This run uses the ASAP7 PDK with modified .lib files. The gates' delay, capacitance and power values were changed, so the results differ from those of the original ASAP7. The other PDK files (.lef, .gds, wire RC) are unchanged.

**src/rtl/stats_poller_avlstrm_pkg.sv**
```systemverilog
// Shared definitions for the status register bus: register map, address
// layout and the poller FSM encoding.
package stats_poller_avlstrm_pkg;

    localparam int unsigned STAT_AWIDTH = 4;
    localparam int unsigned NUM_REG     = 64;
    localparam int unsigned AVL_DW      = 64;

    localparam logic [STAT_AWIDTH-1:0] TOP_REG      = 4'hA;
    localparam logic [7:0]             REG_CTRL     = 8'hF0;
    localparam logic [7:0]             REG_NOTUSED  = 8'hFF;
    localparam logic [31:0]            TIMEOUT_DATA = 32'hDEAD_BEEF;

    typedef logic [31:0] stats_t;

    typedef enum logic [2:0] {
        ST_IDLE,
        ST_WR,
        ST_RD_ISSUE,
        ST_RD_WAIT,
        ST_DONE
    } poll_state_e;

    // Bus address: select field on top, register index in the low byte.
    function automatic logic [29:0] stat_addr(input logic [STAT_AWIDTH-1:0] sel,
                                              input logic [7:0]             regno);
        return {sel, {(30-STAT_AWIDTH-8){1'b0}}, regno};
    endfunction

endpackage

```
**src/rtl/avl_stream_if.sv**
```systemverilog
// Single-beat Avalon-ST style channel used by the status register bus.
interface avl_stream_if;
    import stats_poller_avlstrm_pkg::*;

    logic              valid;
    logic              ready;
    logic              sop;
    logic              eop;
    logic [AVL_DW-1:0] data;

    modport tx (output valid, sop, eop, data, input ready);
    modport rx (input valid, sop, eop, data, output ready);
endinterface

```
**src/rtl/stats_snap_ram.sv**
```systemverilog
// Snapshot buffer: one write port, one registered read port. Contents are
// not reset; only the read register is.
module stats_snap_ram
    import stats_poller_avlstrm_pkg::*;
#(
    parameter int unsigned DEPTH = 16,
    parameter int unsigned AW    = 4
) (
    input  logic          Clk,
    input  logic          Rst_n,
    input  logic          we,
    input  logic [AW-1:0] waddr,
    input  stats_t        wdata,
    input  logic [AW-1:0] raddr,
    output stats_t        rdata
);

    stats_t mem_q [DEPTH];
    stats_t rdata_q;

    always_ff @(posedge Clk) begin
        if (we) begin
            mem_q[waddr] <= wdata;
        end
    end

    // Read-before-write: a same-cycle write is not visible to this read.
    always_ff @(posedge Clk) begin
        if (!Rst_n) begin
            rdata_q <= '0;
        end else begin
            rdata_q <= mem_q[raddr];
        end
    end

    assign rdata = rdata_q;

endmodule

```
**src/rtl/stats_poller_avlstrm.sv**
```systemverilog
// Status bus requester: sweeps a register window into a snapshot buffer
// and issues single control writes.
module stats_poller_avlstrm
    import stats_poller_avlstrm_pkg::*;
#(
    parameter int unsigned             FIRST_REG = 0,
    parameter int unsigned             NUM_POLL  = 16,
    parameter logic [STAT_AWIDTH-1:0]  SEL       = TOP_REG,
    parameter int unsigned             TIMEOUT   = 64,
    localparam int unsigned            IDX_W     = (NUM_POLL > 1) ? $clog2(NUM_POLL) : 1
) (
    input  logic                Clk,
    input  logic                Rst_n,
    input  logic                start,
    input  logic                ctrl_wr,
    input  logic [31:0]         ctrl_wdata,
    output logic                busy,
    output logic                sweep_done,
    output logic [NUM_POLL-1:0] err_map,
    output logic [15:0]         timeout_cnt,
    input  logic [IDX_W-1:0]    snap_raddr,
    output stats_t              snap_rdata,
    avl_stream_if.tx            stats_wreq,
    avl_stream_if.tx            stats_rreq,
    avl_stream_if.rx            stats_rresp
);

    localparam int unsigned        CNT_W     = $clog2(TIMEOUT);
    localparam logic [CNT_W-1:0]   WCNT_LAST = CNT_W'(TIMEOUT - 1);
    localparam logic [IDX_W-1:0]   IDX_LAST  = IDX_W'(NUM_POLL - 1);

    poll_state_e         state_q, state_d;
    logic [IDX_W-1:0]    idx_q, idx_d;
    logic [CNT_W-1:0]    wcnt_q, wcnt_d;
    logic [NUM_POLL-1:0] err_map_q, err_map_d;
    logic [15:0]         tocnt_q, tocnt_d;
    logic [31:0]         wdata_q, wdata_d;

    logic                ram_we;
    stats_t              ram_wdata;
    logic                rd_finish;
    logic [7:0]          reg_sel;
    logic                unused_resp;

    assign reg_sel = 8'(FIRST_REG) + 8'(idx_q);

    always_ff @(posedge Clk) begin
        if (!Rst_n) begin
            state_q   <= ST_IDLE;
            idx_q     <= '0;
            wcnt_q    <= '0;
            err_map_q <= '0;
            tocnt_q   <= '0;
        end else begin
            state_q   <= state_d;
            idx_q     <= idx_d;
            wcnt_q    <= wcnt_d;
            err_map_q <= err_map_d;
            tocnt_q   <= tocnt_d;
        end
    end

    // Control write data is captured on entry to WR and held until accepted.
    always_ff @(posedge Clk) begin
        wdata_q <= wdata_d;
    end

    always_comb begin
        state_d   = state_q;
        idx_d     = idx_q;
        wcnt_d    = wcnt_q;
        err_map_d = err_map_q;
        tocnt_d   = tocnt_q;
        wdata_d   = wdata_q;
        ram_we    = 1'b0;
        ram_wdata = stats_rresp.data[31:0];
        rd_finish = 1'b0;

        unique case (state_q)
            ST_IDLE: begin
                if (ctrl_wr) begin
                    state_d = ST_WR;
                    wdata_d = ctrl_wdata;
                end else if (start) begin
                    state_d = ST_RD_ISSUE;
                    idx_d   = '0;
                end
            end
            ST_WR: begin
                if (stats_wreq.ready) begin
                    state_d = ST_IDLE;
                end
            end
            ST_RD_ISSUE: begin
                if (stats_rreq.ready) begin
                    state_d = ST_RD_WAIT;
                    wcnt_d  = '0;
                end
            end
            ST_RD_WAIT: begin
                wcnt_d = wcnt_q + CNT_W'(1);
                // A reply in the final wait cycle still counts as a reply.
                if (stats_rresp.valid) begin
                    ram_we           = 1'b1;
                    err_map_d[idx_q] = 1'b0;
                    rd_finish        = 1'b1;
                end else if (wcnt_q == WCNT_LAST) begin
                    ram_we           = 1'b1;
                    ram_wdata        = TIMEOUT_DATA;
                    err_map_d[idx_q] = 1'b1;
                    rd_finish        = 1'b1;
                    if (tocnt_q != 16'hFFFF) begin
                        tocnt_d = tocnt_q + 16'd1;
                    end
                end
                if (rd_finish) begin
                    if (idx_q == IDX_LAST) begin
                        state_d = ST_DONE;
                    end else begin
                        idx_d   = idx_q + IDX_W'(1);
                        state_d = ST_RD_ISSUE;
                    end
                end
            end
            ST_DONE: begin
                state_d = ST_IDLE;
            end
            default: begin
                state_d = ST_IDLE;
            end
        endcase
    end

    assign busy        = (state_q != ST_IDLE);
    assign sweep_done  = (state_q == ST_DONE);
    assign err_map     = err_map_q;
    assign timeout_cnt = tocnt_q;

    assign stats_wreq.valid = (state_q == ST_WR);
    assign stats_wreq.sop   = 1'b1;
    assign stats_wreq.eop   = 1'b1;
    assign stats_wreq.data  = {2'b00, stat_addr(SEL, REG_CTRL), wdata_q};

    assign stats_rreq.valid = (state_q == ST_RD_ISSUE);
    assign stats_rreq.sop   = 1'b1;
    assign stats_rreq.eop   = 1'b1;
    assign stats_rreq.data  = {34'd0, stat_addr(SEL, reg_sel)};

    assign stats_rresp.ready = 1'b1;
    assign unused_resp = ^{stats_rresp.sop, stats_rresp.eop, stats_rresp.data[AVL_DW-1:32]};

    stats_snap_ram #(
        .DEPTH (NUM_POLL),
        .AW    (IDX_W)
    ) u_snap_ram (
        .Clk   (Clk),
        .Rst_n (Rst_n),
        .we    (ram_we),
        .waddr (idx_q),
        .wdata (ram_wdata),
        .raddr (snap_raddr),
        .rdata (snap_rdata)
    );

endmodule

```
**src/flat_wrapper.sv**
```systemverilog
// flat-port wrapper written by rule: the top's interface ports become plain ports
module stats_poller_avlstrm_flat import stats_poller_avlstrm_pkg::*;
#(
    parameter int unsigned             FIRST_REG = 0,
    parameter int unsigned             NUM_POLL  = 16,
    parameter logic [STAT_AWIDTH-1:0]  SEL       = TOP_REG,
    parameter int unsigned             TIMEOUT   = 64,
    localparam int unsigned            IDX_W     = (NUM_POLL > 1) ? $clog2(NUM_POLL) : 1
)
  (Clk, Rst_n, start, ctrl_wr, ctrl_wdata, busy, sweep_done, err_map, timeout_cnt, snap_raddr, snap_rdata, stats_wreq_valid, stats_wreq_sop, stats_wreq_eop, stats_wreq_data, stats_wreq_ready, stats_rreq_valid, stats_rreq_sop, stats_rreq_eop, stats_rreq_data, stats_rreq_ready, stats_rresp_valid, stats_rresp_sop, stats_rresp_eop, stats_rresp_data, stats_rresp_ready);
  avl_stream_if stats_wreq_i ();
  avl_stream_if stats_rreq_i ();
  avl_stream_if stats_rresp_i ();
  input  logic Clk;
  input  logic Rst_n;
  input  logic start;
  input  logic ctrl_wr;
  input  logic [31:0] ctrl_wdata;
  output logic busy;
  output logic sweep_done;
  output logic [NUM_POLL-1:0] err_map;
  output logic [15:0] timeout_cnt;
  input  logic [IDX_W-1:0] snap_raddr;
  output stats_t snap_rdata;
  output wire logic [$bits(stats_wreq_i.valid)-1:0] stats_wreq_valid;
  output wire logic [$bits(stats_wreq_i.sop)-1:0] stats_wreq_sop;
  output wire logic [$bits(stats_wreq_i.eop)-1:0] stats_wreq_eop;
  output wire logic [$bits(stats_wreq_i.data)-1:0] stats_wreq_data;
  input wire logic [$bits(stats_wreq_i.ready)-1:0] stats_wreq_ready;
  output wire logic [$bits(stats_rreq_i.valid)-1:0] stats_rreq_valid;
  output wire logic [$bits(stats_rreq_i.sop)-1:0] stats_rreq_sop;
  output wire logic [$bits(stats_rreq_i.eop)-1:0] stats_rreq_eop;
  output wire logic [$bits(stats_rreq_i.data)-1:0] stats_rreq_data;
  input wire logic [$bits(stats_rreq_i.ready)-1:0] stats_rreq_ready;
  input wire logic [$bits(stats_rresp_i.valid)-1:0] stats_rresp_valid;
  input wire logic [$bits(stats_rresp_i.sop)-1:0] stats_rresp_sop;
  input wire logic [$bits(stats_rresp_i.eop)-1:0] stats_rresp_eop;
  input wire logic [$bits(stats_rresp_i.data)-1:0] stats_rresp_data;
  output wire logic [$bits(stats_rresp_i.ready)-1:0] stats_rresp_ready;
  assign stats_wreq_valid = stats_wreq_i.valid;
  assign stats_wreq_sop = stats_wreq_i.sop;
  assign stats_wreq_eop = stats_wreq_i.eop;
  assign stats_wreq_data = stats_wreq_i.data;
  assign stats_wreq_i.ready = stats_wreq_ready;
  assign stats_rreq_valid = stats_rreq_i.valid;
  assign stats_rreq_sop = stats_rreq_i.sop;
  assign stats_rreq_eop = stats_rreq_i.eop;
  assign stats_rreq_data = stats_rreq_i.data;
  assign stats_rreq_i.ready = stats_rreq_ready;
  assign stats_rresp_i.valid = stats_rresp_valid;
  assign stats_rresp_i.sop = stats_rresp_sop;
  assign stats_rresp_i.eop = stats_rresp_eop;
  assign stats_rresp_i.data = stats_rresp_data;
  assign stats_rresp_ready = stats_rresp_i.ready;
  stats_poller_avlstrm #(.FIRST_REG(FIRST_REG), .NUM_POLL(NUM_POLL), .SEL(SEL), .TIMEOUT(TIMEOUT)) u_core (.Clk(Clk), .Rst_n(Rst_n), .start(start), .ctrl_wr(ctrl_wr), .ctrl_wdata(ctrl_wdata), .busy(busy), .sweep_done(sweep_done), .err_map(err_map), .timeout_cnt(timeout_cnt), .snap_raddr(snap_raddr), .snap_rdata(snap_rdata), .stats_wreq(stats_wreq_i), .stats_rreq(stats_rreq_i), .stats_rresp(stats_rresp_i));
endmodule
```
**config.mk**
```make
export PLATFORM = asap7
export DESIGN_NAME = stats_poller_avlstrm_flat
export DESIGN_NICKNAME = d
export VERILOG_FILES = /design/src/rtl/stats_poller_avlstrm_pkg.sv /design/src/rtl/avl_stream_if.sv /design/src/rtl/stats_snap_ram.sv /design/src/rtl/stats_poller_avlstrm.sv /design/src/flat_wrapper.sv
export SDC_FILE = /design/constraint.sdc
export NUM_CORES = 1
export LEC_CHECK = 0
export BC_NLDM_LIB_FILES = /design/modified/asap7sc7p5t_AO_RVT_FF_nldm_211120.lib /design/modified/asap7sc7p5t_INVBUF_RVT_FF_nldm_220122.lib /design/modified/asap7sc7p5t_OA_RVT_FF_nldm_211120.lib /design/modified/asap7sc7p5t_SIMPLE_RVT_FF_nldm_211120.lib /design/modified/asap7sc7p5t_SEQ_RVT_FF_nldm_220123.lib
export BUFFER_PORTS_ARGS = -buffer_cell BUFx2_ASAP7_75t_R
export CAP_MARGIN = 20
export CELL_PAD_IN_SITES_DETAIL_PLACEMENT = 1
export CELL_PAD_IN_SITES_GLOBAL_PLACEMENT = 1
export CORE_ASPECT_RATIO = 0.5
export CORE_MARGIN = 1
export CORE_UTILIZATION = 43
export CORNER = BC
export DETAILED_ROUTE_END_ITERATION = 12
export PLACE_DENSITY_LB_ADDON = 0.1
export SLEW_MARGIN = 20
export SYNTH_ARGS = -nofsm -noshare
export SYNTH_HDL_FRONTEND = slang
export SYNTH_HIERARCHICAL = 1
export SYNTH_MINIMUM_KEEP_SIZE = 0
export SYNTH_SLANG_ARGS = --single-unit
```
**constraint.sdc**
```tcl
# times in ps, capacitances in fF
create_clock -name Clk -period 199 [get_ports Clk]
set_clock_uncertainty 5 [all_clocks]
set_input_delay 19.9 -clock Clk [delete_from_list [all_inputs] [get_ports Clk]]
set_output_delay 19.9 -clock Clk [all_outputs]
set_load 0.5 [all_outputs]
```
**asap7_excerpts/config.mk**
```make
# Some lines of asap7/config.mk
# The design's config.mk overrides what is set with ?=.
export DONT_USE_CELLS          = *x1p*_ASAP7* *xp*_ASAP7*
export DONT_USE_CELLS          += SDF* ICG*
export MIN_ROUTING_LAYER       ?= M2
export MIN_CLK_ROUTING_LAYER   ?= M4
export MAX_ROUTING_LAYER       ?= M7
```
**asap7_excerpts/tech.lef**
```lef
# Some lines of asap7/lef/asap7_tech_1x_201209.lef
LAYER M2
  TYPE ROUTING ;
  DIRECTION HORIZONTAL ;
  WIDTH 0.018 ;
  PITCH 0.045 0.036 ;
END M2
LAYER M3
  TYPE ROUTING ;
  DIRECTION VERTICAL ;
  PITCH 0.036 ;
  WIDTH 0.018 ;
END M3
LAYER M4
  TYPE ROUTING ;
  DIRECTION HORIZONTAL ;
  PITCH 0.048 ;
  WIDTH 0.024 ;
END M4
LAYER M5
  TYPE ROUTING ;
  DIRECTION VERTICAL ;
  PITCH 0.048 ;
  WIDTH 0.024 ;
END M5
LAYER M6
  TYPE ROUTING ;
  DIRECTION HORIZONTAL ;
  PITCH 0.064 ;
  WIDTH 0.032 ;
END M6
LAYER M7
  TYPE ROUTING ;
  DIRECTION VERTICAL ;
  PITCH 0.064 ;
  WIDTH 0.032 ;
  TYPE ROUTING ;
  DIRECTION VERTICAL ;
END M7
# Some lines of asap7/lef/asap7sc7p5t_28_R_1x_220121a.lef
SITE asap7sc7p5t
  CLASS CORE ;
  SIZE 0.054 BY 0.270 ;
END asap7sc7p5t
```
**asap7_excerpts/setRC.tcl**
```tcl
# Some lines of asap7/setRC.tcl
# Resistance in kohm and capacitance in fF, per um of wire. Final timing uses extracted values instead.
set_layer_rc -layer M2 -resistance 4.62311E-02 -capacitance 1.84542E-01
set_layer_rc -layer M3 -resistance 3.63251E-02 -capacitance 1.53955E-01
set_layer_rc -layer M4 -resistance 2.03083E-02 -capacitance 1.89434E-01
set_layer_rc -layer M5 -resistance 1.93005E-02 -capacitance 1.71593E-01
set_layer_rc -layer M6 -resistance 1.18619E-02 -capacitance 1.76146E-01
set_layer_rc -layer M7 -resistance 1.25311E-02 -capacitance 1.47030E-01
set_wire_rc -signal -resistance 3.23151E-02 -capacitance 1.73323E-01
set_wire_rc -clock -resistance 5.13971E-02 -capacitance 1.44549E-01
```
**asap7_excerpts/modified/cells.lib**
```liberty
/* Modified .lib (not the original ASAP7 values) */
/* Excerpt of the modified library that the flow read. Cells: for some kinds of gate, the type with
   the most total area after synthesis of the first run. Some cells of the worst setup path after
   layout of the first run are included. Delay tables are given for some arcs of that path, cut to
   the rows and columns near its slews and loads. Of an arc's conditions, only those that set its
   delay on the path are kept. The other tables are samples, cut to their first index points. All
   files have the units and conditions of the first. Other cells, attributes and tables are omitted.
   */
/* /design/modified/asap7sc7p5t_AO_RVT_FF_nldm_211120.lib (modified) */
library (asap7sc7p5t_AO_RVT_FF_nldm_211120) {
  delay_model : table_lookup;
  capacitive_load_unit (1,ff);
  leakage_power_unit : "1pW";
  time_unit : "1ps";
  voltage_unit : "1V";
  input_threshold_pct_fall : 50;
  input_threshold_pct_rise : 50;
  nom_voltage : 0.77;
  output_threshold_pct_fall : 50;
  output_threshold_pct_rise : 50;
  slew_lower_threshold_pct_fall : 10;
  slew_lower_threshold_pct_rise : 10;
  slew_upper_threshold_pct_fall : 90;
  slew_upper_threshold_pct_rise : 90;
  lu_table_template (delay_template_7x7_x1) {
    variable_1 : input_net_transition;
    variable_2 : total_output_net_capacitance;
  }
  power_lut_template (power_template_7x7_x1) {
    variable_1 : input_transition_time;
    variable_2 : total_output_net_capacitance;
  }
  cell (AO21x1_ASAP7_75t_R) {
    area : 0.08748;
    leakage_power () {
      value : 77.9143;
    }
    pin (Y) {
      direction : output;
      function : "(A1 * A2) + (B)";
      timing () {
        related_pin : "B";
        timing_sense : positive_unate;
        timing_type : combinational;
        when : "(!A1 * A2)";
        cell_fall (delay_template_7x7_x1) {
          index_1 ("10, 20, 40");
          index_2 ("0.72, 1.44, 2.88");
          values ( \
            "11.1095, 12.6169, 15.226", \
            "12.5506, 14.073, 16.6978", \
            "14.776, 16.3566, 19.0353" \
          );
        }
      }
      internal_power () {
        related_pin : "B";
        when : "(!A1 * !A2)";
        rise_power (power_template_7x7_x1) {
          index_1 ("5, 10");
          index_2 ("0.72, 1.44");
          values ( \
            "0.135774, 0.142161", \
            "0.129254, 0.13451" \
          );
        }
      }
    }
    pin (A1) {
      direction : input;
      capacitance : 0.651008;
    }
    pin (A2) {
      direction : input;
      capacitance : 0.665882;
    }
    pin (B) {
      direction : input;
      capacitance : 0.666186;
    }
  }
}
/* /design/modified/asap7sc7p5t_INVBUF_RVT_FF_nldm_220122.lib (modified) */
library (asap7sc7p5t_INVBUF_RVT_FF_nldm_211120) {
  lu_table_template (delay_template_7x7_x1) {
    variable_1 : input_net_transition;
    variable_2 : total_output_net_capacitance;
  }
  cell (BUFx2_ASAP7_75t_R) {
    area : 0.0729;
    leakage_power () {
      value : 72.1922;
    }
    pin (Y) {
      direction : output;
      function : "A";
    }
    pin (A) {
      direction : input;
      capacitance : 0.721303;
    }
  }
  cell (BUFx6f_ASAP7_75t_R) {
    area : 0.1458;
    pin (Y) {
      direction : output;
      function : "A";
      timing () {
        related_pin : "A";
        timing_sense : positive_unate;
        timing_type : combinational;
        cell_rise (delay_template_7x7_x1) {
          index_1 ("20, 40");
          index_2 ("5.76, 11.52, 23.04");
          values ( \
            "14.9601, 17.5337, 22.3084", \
            "18.0587, 20.6968, 25.4698" \
          );
        }
      }
    }
    pin (A) {
      direction : input;
      capacitance : 1.66645;
    }
  }
  cell (INVx1_ASAP7_75t_R) {
    area : 0.04374;
    leakage_power () {
      value : 46.6412;
    }
    pin (Y) {
      direction : output;
      function : "!A";
    }
    pin (A) {
      direction : input;
      capacitance : 0.704227;
    }
  }
  cell (INVx3_ASAP7_75t_R) {
    area : 0.0729;
    pin (Y) {
      direction : output;
      function : "!A";
      timing () {
        related_pin : "A";
        timing_sense : negative_unate;
        timing_type : combinational;
        cell_rise (delay_template_7x7_x1) {
          index_1 ("5, 10");
          index_2 ("2.88, 5.76, 11.52, 23.04");
          values ( \
            "3.33413, 4.86096, 7.88376, 13.8778", \
            "4.27391, 5.87248, 8.94027, 14.8442" \
          );
        }
      }
    }
    pin (A) {
      direction : input;
      capacitance : 2.01823;
    }
  }
}
/* /design/modified/asap7sc7p5t_OA_RVT_FF_nldm_211120.lib (modified) */
library (asap7sc7p5t_OA_RVT_FF_nldm_211120) {
  lu_table_template (delay_template_7x7_x1) {
    variable_1 : input_net_transition;
    variable_2 : total_output_net_capacitance;
  }
  cell (OAI22x1_ASAP7_75t_R) {
    area : 0.1458;
    leakage_power () {
      value : 87.6569;
    }
    pin (Y) {
      direction : output;
      function : "(!A1 * !A2) + (!B1 * !B2)";
      timing () {
        related_pin : "A1";
        timing_sense : negative_unate;
        timing_type : combinational;
        cell_rise (delay_template_7x7_x1) {
          index_1 ("5, 10, 20");
          index_2 ("0.72, 1.44, 2.88");
          values ( \
            "4.8937, 6.20131, 8.72282", \
            "5.61638, 6.92017, 9.47258", \
            "6.67418, 8.21535, 10.9721" \
          );
        }
      }
    }
    pin (A1) {
      direction : input;
      capacitance : 1.0659;
    }
    pin (A2) {
      direction : input;
      capacitance : 1.18832;
    }
    pin (B1) {
      direction : input;
      capacitance : 0.982907;
    }
    pin (B2) {
      direction : input;
      capacitance : 1.11184;
    }
  }
}
/* /design/modified/asap7sc7p5t_SIMPLE_RVT_FF_nldm_211120.lib (modified) */
library (asap7sc7p5t_SIMPLE_RVT_FF_nldm_250407) {
  lu_table_template (delay_template_7x7) {
    variable_1 : input_net_transition;
    variable_2 : total_output_net_capacitance;
  }
  power_lut_template (power_template_7x7) {
    variable_1 : input_transition_time;
    variable_2 : total_output_net_capacitance;
  }
  cell (AND2x2_ASAP7_75t_R) {
    area : 0.08748;
    cell_leakage_power : 74.9394;
    leakage_power () {
      value : 74.9394;
    }
    pin (Y) {
      direction : output;
      function : "(A * B)";
      timing () {
        related_pin : "A";
        timing_sense : positive_unate;
        timing_type : combinational;
        cell_rise (delay_template_7x7) {
          index_1 ("5, 10");
          index_2 ("11.52, 23.04");
          values ( \
            "19.703, 29.9737", \
            "20.3616, 30.6353" \
          );
        }
      }
    }
    pin (A) {
      direction : input;
      capacitance : 0.571182;
    }
    pin (B) {
      direction : input;
      capacitance : 0.582781;
    }
  }
  cell (NAND2x1_ASAP7_75t_R) {
    area : 0.08748;
    cell_leakage_power : 93.4692;
    leakage_power () {
      value : 93.4692;
    }
    pin (Y) {
      direction : output;
      function : "(!A) + (!B)";
      timing () {
        related_pin : "A";
        timing_sense : negative_unate;
        timing_type : combinational;
        cell_rise (delay_template_7x7) {
          index_1 ("5, 10");
          index_2 ("0.72, 1.44, 2.88");
          values ( \
            "6.35905, 8.0009, 11.1924", \
            "7.70306, 9.35472, 12.568" \
          );
        }
      }
    }
    pin (A) {
      direction : input;
      capacitance : 0.992662;
    }
    pin (B) {
      direction : input;
      capacitance : 0.994106;
    }
  }
  cell (NOR2x1_ASAP7_75t_R) {
    area : 0.08748;
    cell_leakage_power : 60.0935;
    leakage_power () {
      value : 60.0935;
    }
    pin (Y) {
      direction : output;
      function : "(!A * !B)";
      timing () {
        related_pin : "B";
        timing_sense : negative_unate;
        timing_type : combinational;
        cell_fall (delay_template_7x7) {
          index_1 ("40, 80, 160");
          index_2 ("0.72, 1.44");
          values ( \
            "9.89342, 12.92", \
            "12.6084, 16.5904", \
            "16.2428, 21.4926" \
          );
        }
      }
      internal_power () {
        related_pin : "B";
        rise_power (power_template_7x7) {
          index_1 ("5, 10, 20");
          index_2 ("0.72, 1.44, 2.88");
          values ( \
            "0.740127, 0.757231, 0.770988", \
            "0.72111, 0.735294, 0.753988", \
            "0.717749, 0.724946, 0.736868" \
          );
        }
      }
    }
    pin (A) {
      direction : input;
      capacitance : 0.980496;
    }
    pin (B) {
      direction : input;
      capacitance : 0.993771;
    }
  }
  cell (OR3x1_ASAP7_75t_R) {
    area : 0.08748;
    cell_leakage_power : 54.605;
    leakage_power () {
      value : 54.605;
    }
    pin (Y) {
      direction : output;
      function : "(A) + (B) + (C)";
    }
    pin (A) {
      direction : input;
      capacitance : 0.679843;
    }
    pin (B) {
      direction : input;
      capacitance : 0.637714;
    }
    pin (C) {
      direction : input;
      capacitance : 0.672119;
    }
  }
  cell (OR4x1_ASAP7_75t_R) {
    area : 0.10206;
    pin (Y) {
      direction : output;
      function : "(A) + (B) + (C) + (D)";
      timing () {
        related_pin : "B";
        timing_sense : positive_unate;
        timing_type : combinational;
        cell_fall (delay_template_7x7) {
          index_1 ("5, 10, 20, 40");
          index_2 ("1.44, 2.88, 5.76");
          values ( \
            "19.433, 22.8654, 28.644", \
            "20.1197, 23.5515, 29.3331", \
            "21.677, 25.1103, 30.8978", \
            "24.5689, 28.0542, 33.92" \
          );
        }
      }
    }
    pin (A) {
      direction : input;
      capacitance : 0.683207;
    }
    pin (B) {
      direction : input;
      capacitance : 0.638191;
    }
    pin (C) {
      direction : input;
      capacitance : 0.636827;
    }
    pin (D) {
      direction : input;
      capacitance : 0.655661;
    }
  }
  cell (TIEHIx1_ASAP7_75t_R) {
    area : 0.04374;
    cell_leakage_power : 0.934034;
    leakage_power () {
      value : 0.934034;
    }
    pin (H) {
      direction : output;
      function : "1";
    }
  }
  cell (XOR2x2_ASAP7_75t_R) {
    area : 0.16038;
    cell_leakage_power : 195.573;
    leakage_power () {
      value : 195.573;
    }
    pin (Y) {
      direction : output;
      function : "(A * !B) + (!A * B)";
      timing () {
        related_pin : "A";
        timing_sense : non_unate;
        timing_type : combinational;
        cell_rise (delay_template_7x7) {
          index_1 ("5, 10");
          index_2 ("1.44, 2.88");
          values ( \
            "18.7767, 20.8782", \
            "19.9694, 22.0742" \
          );
        }
      }
    }
    pin (A) {
      direction : input;
      capacitance : 1.08545;
    }
    pin (B) {
      direction : input;
      capacitance : 1.1791;
    }
  }
}
/* /design/modified/asap7sc7p5t_SEQ_RVT_FF_nldm_220123.lib (modified) */
library (asap7sc7p5t_SEQ_RVT_FF_nldm_220123) {
  lu_table_template (delay_template_7x7) {
    variable_1 : input_net_transition;
    variable_2 : total_output_net_capacitance;
  }
  power_lut_template (passive_power_template_7x1) {
    variable_1 : input_transition_time;
  }
  cell (DFFHQNx1_ASAP7_75t_R) {
    area : 0.2916;
    leakage_power () {
      value : 200.428;
    }
    pin (QN) {
      direction : output;
      function : "IQN";
      timing () {
        related_pin : "CLK";
        timing_sense : non_unate;
        timing_type : rising_edge;
        cell_fall (delay_template_7x7) {
          index_1 ("10, 20");
          index_2 ("0.72, 1.44, 2.88");
          values ( \
            "22.6098, 25.0025, 28.8737", \
            "24.4289, 26.8222, 30.6893" \
          );
        }
      }
    }
    pin (CLK) {
      direction : input;
      capacitance : 0.459369;
      internal_power () {
        when : "(!D * !QN)";
        fall_power (passive_power_template_7x1) {
          index_1 ("5, 10");
          values ( \
            "0.963518, 0.955741" \
          );
        }
      }
    }
    pin (D) {
      direction : input;
      capacitance : 0.546788;
    }
    ff (IQN,IQNN) {
      clocked_on : "CLK";
      next_state : "!D";
    }
  }
}
```
Results with the modified .lib:
# Cells and area after synthesis of the first run, for the excerpt's cell types

Instances and area:

| cell type                     | count | area of all instances (um2) |
|---|---|---|
| DFFHQNx1                      | 621   | 181.084 |
| AO21x1                        | 864   | 75.583 |
| NOR2x1                        | 558   | 48.814 |
| AND2x2                        | 284   | 24.844 |
| BUFx2                         | 271   | 19.756 |
| INVx1                         | 118   | 5.161 |
| OAI22x1                       | 32    | 4.666 |
| OR3x1                         | 26    | 2.274 |
| BUFx6f                        | 14    | 2.041 |
| NAND2x1                       | 21    | 1.837 |
| OR4x1                         | 12    | 1.225 |
| XOR2x2                        | 2     | 0.321 |
| TIEHIx1                       | 1     | 0.044 |
| types not in the excerpt (28) | 262   | 31.726 |
| total                         | 3,086 | 399.375 |

# Slew, load and delay along the final worst setup path of the first run

With extracted wires. A load is pins plus wire; the timer also models wire resistance, so a delay can differ from the table's value at that load.

Path kind: register -> register
Launch clock arrival: 63.2 ps

Arc by arc:

| cell type | arc       | edges        | wire delay to the input (ps) | input slew (ps) | load capacitance (fF) | cell delay (ps) | output arrival (ps) |
|---|---|---|---|---|---|---|---|
| DFFHQNx1  | CLK -> QN | rise -> fall | 0.0                          | 15.6            | 1.86                  | 27.0            | 90.3 |
| OR4x1     | B -> Y    | fall -> fall | 0.2                          | 13.5            | 2.04                  | 22.0            | 112.5 |
| OR3x1     | A -> Y    | fall -> fall | 0.1                          | 12.5            | 1.64                  | 16.8            | 129.4 |
| AO21x2    | A1 -> Y   | fall -> fall | 0.1                          | 9.8             | 3.00                  | 14.8            | 144.3 |
| INVx3     | A -> Y    | fall -> rise | 0.1                          | 8.4             | 9.72                  | 6.2             | 150.6 |
| AND3x4    | B -> Y    | rise -> rise | 3.5                          | 17.3            | 3.54                  | 15.6            | 169.7 |
| AND2x2    | A -> Y    | rise -> rise | 0.6                          | 8.3             | 13.27                 | 20.5            | 190.8 |
| BUFx6f    | A -> Y    | rise -> rise | 2.3                          | 31.7            | 19.73                 | 17.6            | 210.7 |
| NOR2x1    | B -> Y    | rise -> fall | 13.6                         | 46.9            | 0.80                  | 10.7            | 235.0 |
| AO21x1    | B -> Y    | fall -> fall | 0.0                          | 12.2            | 0.62                  | 11.2            | 246.2 |

Arrival time: 246.3 ps
Required time: 249.6 ps
Slack: 3.4 ps

Results with the modified .lib:
==> results by group, run 1 <==
Synthesis
  – Seq/Total Area, Yosys: a little under half
  – Synthesized area per cell: between 0.1 and 0.15 µm²
  – Ys Warns: 34
  – Mapped Area: between 300 and 400 µm²
  – Main synth FF type: DFFHQNx1
  – Synth unique cells: 41
  – Asr flop ratio synth: 0%
  – Gate Count Post-Synth: 3086
  – Yosys reg bits: approximately 620

Timing
  – Max-slew violations: 0
  – Part of the cycle the worst path needs: between 90 and 100%
  – Final setup fails: 0
  – Post-route minimum period: around 200 ps
  – Worst slew pin tran: 117 ps
  – RSZ-0062 raised after global routing: true
  – Final hold slack: between 4 and 5 ps
  – Max_slew headroom: between 60% and 70%
  – Max frequency: 5110 MHz
  – Hold Vio Cnt, Final: 0

Clock tree
  – Clk root buf: BUFx16f
  – Clk slew on worst S/H paths: 18 ps
  – Clock buffer depth: 3
  – CTS Buf Count: 24
  – CTS tree: done
  – CTS sink count: approximately 620
  – H-tree depth: 1
  – Clk Latency, worst-skew pair: between 60 and 70 ps

Setup path
  – Required time worst endpoint: 250 ps
  – Kind of end point of the critical path: flop
  – Worst Path Buf+Inv: 2
  – Crit path max-delay family: simple AND/OR/NAND/NOR gates
  – Crit path cell chain: OR4x1, OR3x1, AO21x2, INVx3, AND3x4, AND2x2, BUFx6f, NOR2x1, AO21x1
  – Worst path depth: 9
  – Crit path launch type: flop
  – Slowest stage cell, crit path: DFFHQNx1
  – Reg2reg path depth: 9
  – FF-to-FF setup slack: ~3.4 ps
  – Worst flop-to-flop path endpoint: u_core/u_snap_ram/mem_q[9][3]
  – Setup CP Type: flop to flop
  – WP data arrival: between 200 and 250 ps
  – Reg-to-Reg Start: u_core/wcnt_q[5]
  – Critical path's largest stage delay: roughly 27 ps
  – Crit path to: u_core/u_snap_ram/mem_q[9][3]
  – Critical Path Start: u_core/wcnt_q[5]
  – Max FO, Critical Path: 18

Place
  – Post-DP Area: 409 µm²
  – Port bufs: 178
  – Placer congestion estimate: about 0.55
  – Post-DP HPWL: around 6.0 mm

Final layout
  – Share of layout cells above drive strength 1: approximately 28%
  – Commonest non-fill, non-tap cell in the layout: AO21x1
  – Fin nets: 3531
  – Fin util: roughly half
  – Final instance area: 443 µm²
  – Ant. Diodes: 0
  – Commonest non-fill, non-tap cells in the layout: AO21x1 (864), DFFHQNx1 (621), NOR2x1 (552)
  – Synth-to-Final Area Change: 10.9%
  – Fillers: about 6000

Die
  – Io pins: 310
  – Row Count: slightly below 80
  – Die width: roughly 45 µm
  – Die height: between 20 and 25 µm
  – Die ar.: 1060 µm²
  – Initial Utilization: 43.5%
  – Core outline area: between 900 and 1000 µm²

GRT
  – First-pass GRT wire length: between 10 and 15 mm
  – Largest net degree at the start of global routing: 65
  – Vias in the first global route: 26191
  – GR Overflow Total: 0
  – GRT Util Overall: 10.9%

Routing
  – DR WL M4: around 650 µm
  – DRC: 0
  – DR vias/cell: 7.65
  – DR WL M3: approximately 4.7 mm
  – Initial DRC count: 606
  – WL/cell: approximately 2.7 µm
  – Drt pass-1 iters: 4
  – Via count: 27805
  – Final ANT Viol Nets: 0
  – WL final: approximately 9.9 mm
  – M2 WL: about 4.4 mm

Hold path
  – Worst Hold Class: primary input to flop

Pwr
  – Switching share of power: roughly a fifth
  – Power per cell area: just over 30000 nW/µm²
  – Seq pwr share: 53.7%
  – Leakage: 318 nW
  – Internal power: approximately 11 mW
  – Clock power share: between 30% and 40%
  – Comb pwr share: 15.0%
  – Net Switching: approximately 2.6 mW
  – Maximum vdd drop: approximately 16000 µV

Flow run
  – Maxcap violations: 0

Outcome
  – Outcome: completed
[cells in the mapped netlist, types with 2 or more instances]
library cell,number,area (µm²)
AO21x1,864,75.6
DFFHQNx1,621,181
NOR2x1,558,48.8
AND2x2,284,24.8
BUFx2,271,19.8
INVx1,118,5.16
BUFx3,45,3.94
AO221x1,32,4.67
AO222x2,32,5.60
AO22x1,32,4.20
OAI22x1,32,4.67
OR3x1,26,2.27
AND3x1,25,2.19
BUFx4f,21,2.45
NAND2x1,21,1.84
AO32x1,15,1.75
BUFx6f,14,2.04
OR4x1,12,1.22
OA211x2,11,1.28
OAI21x1,7,0.816
OA21x2,6,0.612
OR2x2,6,0.525
AND4x1,5,0.510
OR5x1,4,0.467
AND5x1,3,0.350
AOI21x1,3,0.350
AOI221x1,2,0.408
OR2x4,2,0.233
XOR2x2,2,0.321
[area by class of cell]
| cell class | count | area, µm² | share of cell area (%) |
|---|---|---|---|
| Timing Repair Buffer | 566 | 47.7 | 10.8 |
| Multi-Input combinational cell | 1993 | 185 | 41.9 |
| Tap cell | 198 | 5.77 | 1.30 |
| Sequential cell | 621 | 181 | 40.9 |
| Clock inverter | 9 | 0.904 | 0.204 |
| Clock buffer | 33 | 12.3 | 2.77 |
| Inverter | 119 | 5.26 | 1.19 |
| Tie cell | 97 | 4.24 | 0.958 |
[how the worst min path moves through the flow]
stage | cells past startpoint | from | to
5_1_grt | 5 | stats_rresp_data[4] | u_core/u_snap_ram/mem_q[15][4]
3_3_place_gp | 1 | u_core/timeout_cnt[15] | u_core/timeout_cnt[15]
6_report | 5 | stats_rresp_data[4] | u_core/u_snap_ram/mem_q[14][4]
4_1_cts | 4 | stats_rresp_data[6] | u_core/u_snap_ram/mem_q[15][6]
2_1_floorplan | 1 | ctrl_wdata[24] | u_core/wdata_q[24]
3_5_place_dp | 1 | u_core/timeout_cnt[15] | u_core/timeout_cnt[15]
[tightest hold or removal path, cell delays in order]
cell	delay [ps]
BUFx2	9
BUFx2	11
BUFx2	11
AND2x2	17
AO21x1	13
[power by group through the flow]
stage	logic (mW)	clock network [mW]	registers, mW
floorplan	1.29	0	7.42
global placement	1.64	0	7.43
detailed placement	1.65	0	7.44
CTS	1.99	4.23	7.22
global route	2.11	4.35	7.22
finish	2.02	4.20	7.21
[logic make-up after synthesis]
| group | synth area share [%] |
|---|---|
| other | 0.0219 |
| AO/OA/AOI/OAI | 25.1 |
| XOR/XNOR | 0.164 |
| flip-flops | 45.3 |
| AND/OR/NAND/NOR | 21.0 |
| buffers and inverters | 8.36 |
[flip-flops by register name (all words and copies together), names as in the netlist]
name,flops
u_core/timeout_cnt,16
u_core/err_map,16
u_core/idx_q,4
u_core/state_q,3
u_core/wcnt_q,6
u_core/wdata_q,32
u_core/u_snap_ram/rdata,32
u_core/u_snap_ram/mem_q,512
[what timing repair did]
action                                  in CTS  in global routing
cloned                                       2                  1
endpoints found under the setup margin      23                 86
setup buffers                                2                  1
resized for setup                            4                 21
hold endpoints to repair                   612                  2
pin swaps                                    0                  5
hold buffers                               261                  2
[through the flow]
stage | power (mW) | setup WS [ps] | std cells | TNS (ps)
after detailed placement | 9.09 | 2.62 | 3325 | 0
final | 13.4 | 3.37 | 3636 | 0
after global placement | 9.07 | 3.17 | 3325 | 0
after global routing | 13.7 | -1.37 | 3636 | -7.81
after floorplan | 8.71 | 4.68 | 3181 | 0
after CTS | 13.4 | 1.13 | 3632 | 0
[per-layer routing]
layer | vias to the layer above | GRT usage [%] | share of wire [%]
M7 | - | 0 | 0
M6 | 0 | 0 | 0
M5 | 0 | 1.34 | 2.1
M4 | 209 | 2.09 | 6.6
M3 | 1188 | 22.3 | 47
M2 | 15612 | 27.0 | 44
M1 | 10796 | - | -
Note: power is estimated with default switching activity, not from simulation.
==> run 2, diff against run 1 <==
- PLACE_DENSITY: not set -> 0.77
- PLACE_DENSITY_LB_ADDON: 0.1 -> not set
Results with the modified .lib:
==> results by group, run 2 (synthesis results as in run 1) <==
Outcome
  – Outcome: finished, violations left
  – Failing checks: setup timing

Die
  – Die height: 23.6 µm (unchanged)
  – Die width: 45.1 µm (unchanged)
  – Initial Utilization: 43.5% (unchanged)
  – Die ar.: 1060 µm² (unchanged)
  – Io pins: 310 (unchanged)
  – Row Count: 79 (unchanged)
  – Core outline area: 918 µm² (unchanged)

Routing
  – DR WL M4: 799 µm (+22%)
  – WL final: 9.82 mm (-0.99%)
  – WL/cell: 2.72 µm (-0.47%)
  – DRC: 0 (unchanged)
  – Via count: 27761 (-0.16%)
  – M2 WL: 4.00 mm (-8.7%)
  – Initial DRC count: 708 (+17%)
  – DR WL M3: 4.77 mm (+2.0%)
  – Drt pass-1 iters: 6 (+2)
  – Final ANT Viol Nets: 0 (unchanged)
  – DR vias/cell: 7.68 (+0.37%)

Final layout
  – Fillers: 5855 (-1.0%)
  – Commonest non-fill, non-tap cell in the layout: AO21x1
  – Ant. Diodes: 0 (unchanged)
  – Max reg flops: 512 (unchanged)
  – Reg with most FFs: u_core/u_snap_ram/mem_q
  – Final instance area: 441 µm² (-0.42%)
  – Synth-to-Final Area Change: 10.4%
  – Commonest non-fill, non-tap cells in the layout: AO21x1 (864), DFFHQNx1 (621), NOR2x1 (556)
  – Fin nets: 3511 (-0.57%)
  – Share of layout cells above drive strength 1: 27.7% (-0.43 points)

Setup path
  – Reg2reg path depth: 9 (unchanged)
  – Worst Path Buf+Inv: 2 (unchanged)
  – Crit path max-delay family: simple AND/OR/NAND/NOR gates
  – Max FO, Critical Path: 25 (+7)
  – Crit path to: u_core/u_snap_ram/mem_q[14][14]
  – Crit path cell chain: OR4x1, OR3x1, AO21x2, INVx2, AND3x2, AND3x2, BUFx10, NOR2x1, AO21x1
  – Setup CP Type: flop to flop
  – Critical path's largest stage delay: 27 ps (about the same)
  – Slowest stage cell, crit path: DFFHQNx1
  – Crit path launch type: flop
  – Critical Path Start: u_core/wcnt_q[1]
  – FF-to-FF setup slack: -2 ps (-6 ps)
  – WP data arrival: 252 ps (+6 ps)
  – CP dominant cell by count: AND3x2
  – Worst path depth: 9 (unchanged)
  – Kind of end point of the critical path: flop
  – Reg-to-Reg Start: u_core/wcnt_q[1]
  – Worst flop-to-flop path endpoint: u_core/u_snap_ram/mem_q[14][14]
  – Required time worst endpoint: 249 ps (about the same)

Flow run
  – Maxcap violations: 0 (unchanged)

Pwr
  – Power, Total: 13.5 mW (+0.43%)
  – Leakage: 317 nW (-0.35%)
  – Power per cell area: 30600 nW/µm² (+0.86%)
  – Maximum vdd drop: 12000 µV (-23%)

Clock tree
  – CTS Buf Count: 24 (unchanged)
  – Clock buffer depth: 3 (unchanged)
  – Clk slew on worst S/H paths: 24 ps (+6 ps)
  – H-tree depth: 1 (unchanged)
  – CTS tree: done
  – Clk root buf: BUFx16f
  – CTS sink count: 621 (unchanged)
  – Clk Latency, worst-skew pair: 64 ps (about the same)

Timing
  – Setup ws final: -2.42 ps (-5.79 ps)
  – Hold Vio Cnt, Final: 0 (unchanged)
  – Final hold slack: 3.68 ps (-1.32 ps)
  – Max frequency: 4960 MHz (-2.9%)
  – Post-route minimum period: 201 ps (+5.79 ps)
  – RSZ-0062 raised after global routing: true
  – Max_slew headroom: 55.7% (-7.6 points)
  – Final setup fails: 7 (+7)
  – Max-slew violations: 0 (unchanged)
  – Worst slew pin tran: 142 ps (+24.5 ps)
  – Part of the cycle the worst path needs: 101% (+2.9 points)

Place
  – Post-DP HPWL: 5.94 mm (-1.7%)
  – Port bufs: 178 (unchanged)
  – Placer congestion estimate: 0.559 (+2.1%)
  – Post-DP Area: 409 µm² (about the same)

GRT
  – Vias in the first global route: 26472 (+1.1%)
  – Largest net degree at the start of global routing: 68 (+4.6%)
  – GR Overflow Total: 0 (unchanged)
  – First-pass GRT wire length: 14.8 mm (-0.22%)
  – GRT Util Overall: 10.7% (-0.12 points)

Hold path
  – Worst Hold Class: primary input to flop
-- run 2: cell types whose count changed in the layout (fill, tap and decap cells not counted), moves of 2 or more --
cell     previous run  this run
AND2x2            283       279
AND2x4              1         5
AND3x2              3         6
AND3x4              2         0
BUFx12f             3         1
BUFx2             440       424
BUFx3              56        59
BUFx6f             63        57
NOR2x1            552       556
NOR2x2              7         3
-- run 2: report_power, final --
part	leakage (nW)	internal (mW)	switching [mW]
logic	197	1.19	0.833
registers	108	6.98	0.236
clock network	11.4	2.69	1.55
-- run 2: layout make-up --
cell class / count / area, µm² / share of cell area [%]
clock inverter: 8 / 0.642 / 0.146
tie: 97 / 4.24 / 0.962
inverter: 119 / 5.25 / 1.19
multi-input combinational: 1993 / 185 / 42.0
sequential: 621 / 181 / 41.1
timing repair buffer: 546 / 45.9 / 10.4
clock buffer: 35 / 12.6 / 2.86
tap: 198 / 5.77 / 1.31
-- run 2: worst min path at each step --
stage                           startpoint                              end  slack, ps  depth (start not counted)
floorplan                   ctrl_wdata[24]               u_core/wdata_q[24]         17                          1
detailed placement  u_core/timeout_cnt[15]           u_core/timeout_cnt[15]         21                          1
finish                stats_rresp_data[15]  u_core/u_snap_ram/mem_q[12][15]          4                          4
global route          stats_rresp_data[27]   u_core/u_snap_ram/mem_q[9][27]          1                          4
global placement    u_core/timeout_cnt[15]           u_core/timeout_cnt[15]         20                          1
CTS                    stats_rresp_data[4]    u_core/u_snap_ram/mem_q[6][4]        0.4                          5
-- run 2: stage by stage --
step,util [%],setup TNS [ps],worst slack [ps],instances
4_1_cts,47.9,-0.576,-0.400,3615
3_3_place_gp,44.5,0,1.31,3325
2_1_floorplan,-,0,4.68,3181
6_report,48.0,-8.57,-2.42,3617
3_5_place_dp,44.5,-0.0494,-0.0494,3325
5_1_grt,48.0,-23.4,-2.78,3617
-- run 2: routing by layer --
| metal | global-route usage (%) | up-vias |
|---|---|---|
| M7 | 0 | - |
| M6 | 0 | 0 |
| M5 | 1.64 | 2 |
| M4 | 2.26 | 224 |
| M3 | 22.5 | 1321 |
| M2 | 25.8 | 15457 |
| M1 | - | 10757 |
-- run 2: repair_timing --
| action | in CTS | in global routing |
|---|---|---|
| setup buffers | 0 | 2 |
| hold buffers | 247 | 0 |
| hold endpoints to repair | 602 | 0 |
| gates resized for setup | 5 | 15 |
| endpoints found under the setup margin | 29 | 156 |
-- run 2: tightest hold or removal path: cells and delay by family --
kind            cells  cell delay (ps)
compound gates      2               39
buf+inv             2               20
==> run 3, diff against run 2 <==
- CORE_UTILIZATION: 43 -> 30
- PLACE_DENSITY: 0.77 -> 0.58
- SLEW_MARGIN: 20 -> not set
Results with the modified .lib:
==> results by group, run 3 (synthesis results as in run 1) <==
GRT
  – GR Overflow Total: 0 (unchanged)
  – GRT Util Overall: 7.92% (-2.8 points)
  – Vias in the first global route: 26653 (+0.68%)
  – Largest net degree at the start of global routing: 69 (+1.5%)
  – First-pass GRT wire length: 15.1 mm (+1.8%)

Final layout
  – Max reg flops: 512 (unchanged)
  – Commonest non-fill, non-tap cells in the layout: AO21x1 (864), DFFHQNx1 (621), NOR2x1 (549)
  – Fin nets: 3578 (+1.9%)
  – Commonest non-fill, non-tap cell in the layout: AO21x1
  – Fin util: 34.2% (-14 points)
  – Final instance area: 452 µm² (+2.5%)
  – Share of layout cells above drive strength 1: 29.3% (+1.6 points)
  – Ant. Diodes: 0 (unchanged)
  – Synth-to-Final Area Change: 13.1%
  – Reg with most FFs: u_core/u_snap_ram/mem_q

Timing
  – RSZ-0062 raised after global routing: true
  – Part of the cycle the worst path needs: 98.8% (-2.4 points)
  – Hold Vio Cnt, Final: 0 (unchanged)
  – Max frequency: 5080 MHz (+2.4%)
  – Final hold slack: 7.45 ps (+3.77 ps)
  – Post-route minimum period: 197 ps (-4.75 ps)
  – Final setup fails: 0 (-7)
  – Setup_tns: 0 ps (+8.57 ps)
  – Max-slew violations: 0 (unchanged)
  – Max_slew headroom: 65.1% (+9.4 points)
  – Worst slew pin tran: 112 ps (-30.1 ps)

Routing
  – WL/cell: 2.71 µm (-0.38%)
  – WL final: 10.2 mm (+3.9%)
  – Final ANT Viol Nets: 0 (unchanged)
  – DR WL M3: 4.83 mm (+1.3%)
  – M2 WL: 4.58 mm (+14%)
  – DR vias/cell: 7.34 (-4.3%)
  – DR WL M4: 510 µm (-36%)
  – Initial DRC count: 650 (-8.2%)
  – DRC: 0 (unchanged)
  – Via count: 27715 (-0.17%)
  – Drt pass-1 iters: 7 (+1)

Flow run
  – Maxcap violations: 0 (unchanged)

Setup path
  – Max FO, Critical Path: 30 (+20%)
  – FF-to-FF setup slack: 2 ps (+5 ps)
  – Required time worst endpoint: 252 ps (+2 ps)
  – Slowest stage cell, crit path: DFFHQNx1
  – Kind of end point of the critical path: flop
  – Crit path launch type: flop
  – Setup CP Type: flop to flop
  – Critical path's largest stage delay: 27 ps (about the same)
  – WP data arrival: 249 ps (-3 ps)
  – Crit path cell chain: OR4x1, OR3x1, AO21x2, INVx3, AND3x2, AND3x4, BUFx24, NOR2x2, AO21x1

Place
  – Port bufs: 178 (unchanged)
  – Post-DP HPWL: 6.14 mm (+3.4%)
  – Post-DP Area: 413 µm² (+1.0%)
  – Placer congestion estimate: 0.538 (-3.7%)

Pwr
  – Switching share of power: 19.5% (about the same)
  – Internal power: 11.1 mW (+2.1%)
  – Comb pwr share: 15.0% (about the same)
  – Seq pwr share: 52.4% (-1.1 points)
  – Leakage: 324 nW (+2.1%)
  – Clock power share: 32.6% (+1.1 points)
  – Power per cell area: 30500 nW/µm² (-0.34%)
  – Net Switching: 2.68 mW (+2.1%)
  – Power, Total: 13.8 mW (+2.1%)
  – Maximum vdd drop: 12700 µV (+6.2%)

Die
  – Io pins: 310 (unchanged)
  – Row Count: 95 (+20%)
  – Die ar.: 1490 µm² (+40%)
  – Die width: 53.6 µm (+19%)
  – Initial Utilization: 30.2% (-13 points)
  – Die height: 27.8 µm (+18%)
  – Core outline area: 1320 µm² (+44%)

Clock tree
  – CTS Buf Count: 26 (+8.3%)
  – CTS sink count: 621 (unchanged)
  – Clock buffer depth: 3 (unchanged)
  – Clk slew on worst S/H paths: 17 ps (-7 ps)
  – Clk Latency, worst-skew pair: 67 ps (+2 ps)
  – Clk root buf: BUFx16f
  – CTS tree: done
  – H-tree depth: 1 (unchanged)

Hold path
  – Worst Hold Class: primary input to flop

Outcome
  – Outcome: completed
==> run 3: changes by cell type in the layout (fill, tap and decap cells not counted), moves of 2 or more <==
cell | previous run | this run
BUFx3 | 59 | 65
BUFx6f | 57 | 53
AND3x4 | 0 | 4
AND3x2 | 6 | 2
NOR2x1 | 556 | 549
INVx1 | 118 | 120
BUFx2 | 424 | 480
BUFx24 | 24 | 31
BUFx12 | 4 | 6
INVx3 | 6 | 3
AND2x2 | 279 | 284
NOR2x2 | 3 | 10
AND2x4 | 5 | 0
==> run 3: worst paths after layout <==
kind / cells past startpoint / start / end
worst min register to register: 1 / u_core/timeout_cnt[15] / u_core/timeout_cnt[15]
worst max-delay path: 9 / u_core/wcnt_q[5] / u_core/u_snap_ram/mem_q[14][9]
worst max register to register: 9 / u_core/wcnt_q[5] / u_core/u_snap_ram/mem_q[14][9]
worst min-delay path: 5 / stats_rresp_data[4] / u_core/u_snap_ram/mem_q[11][4]
==> run 3: stage by stage <==
step,cells,setup slack [ps]
2_1_floorplan,3181,4.68
5_1_grt,3774,-4.66
6_report,3774,2.33
4_1_cts,3761,0.146
3_5_place_dp,3413,0.794
3_3_place_gp,3413,1.67
==> run 3: final cells by class <==
type | count | area (µm²)
multi-input combinational | 1993 | 186
tie | 97 | 4.24
timing repair buffer | 611 | 52.6
sequential | 621 | 181
clock buffer | 37 | 13.3
inverter | 119 | 5.26
clock inverter | 9 | 1.05
tap | 287 | 8.37
fill | 7353 | 871
==> run 3: critical path, delay by kind of cell, from the launching register on <==
kind	cells	cell delay [ps]
simple gates	5	83
flops	1	27
compound gates	2	26
buf+inv	2	24
==> run 3: per-layer routing <==
layer  GRT usage [%]  share of wire (%)  vias up
M1                 -                  -    10891
M5              1.20                2.8        0
M7                 0                  0        -
M2              19.4                 45    15578
M3              16.4                 47      994
M4              1.29                5.0      252
M6                 0                  0        0
==> run 3: repair_timing <==
item                       CTS  global route
cloned                       0             4
setup buffers                0             9
setup endpoints to repair   20            76
pin swaps                    0             4
hold buffers               302             0
hold endpoints to repair   618             0
resized for setup            2            24
==> run 3: power groups by stage <==
stage               clock network (mW)  registers, mW  logic [mW]
floorplan                            0           7.42        1.29
global placement                     0           7.43        1.67
detailed placement                   0           7.43        1.68
CTS                               4.55           7.21        2.05
global route                      4.67           7.22        2.16
finish                            4.49           7.21        2.07
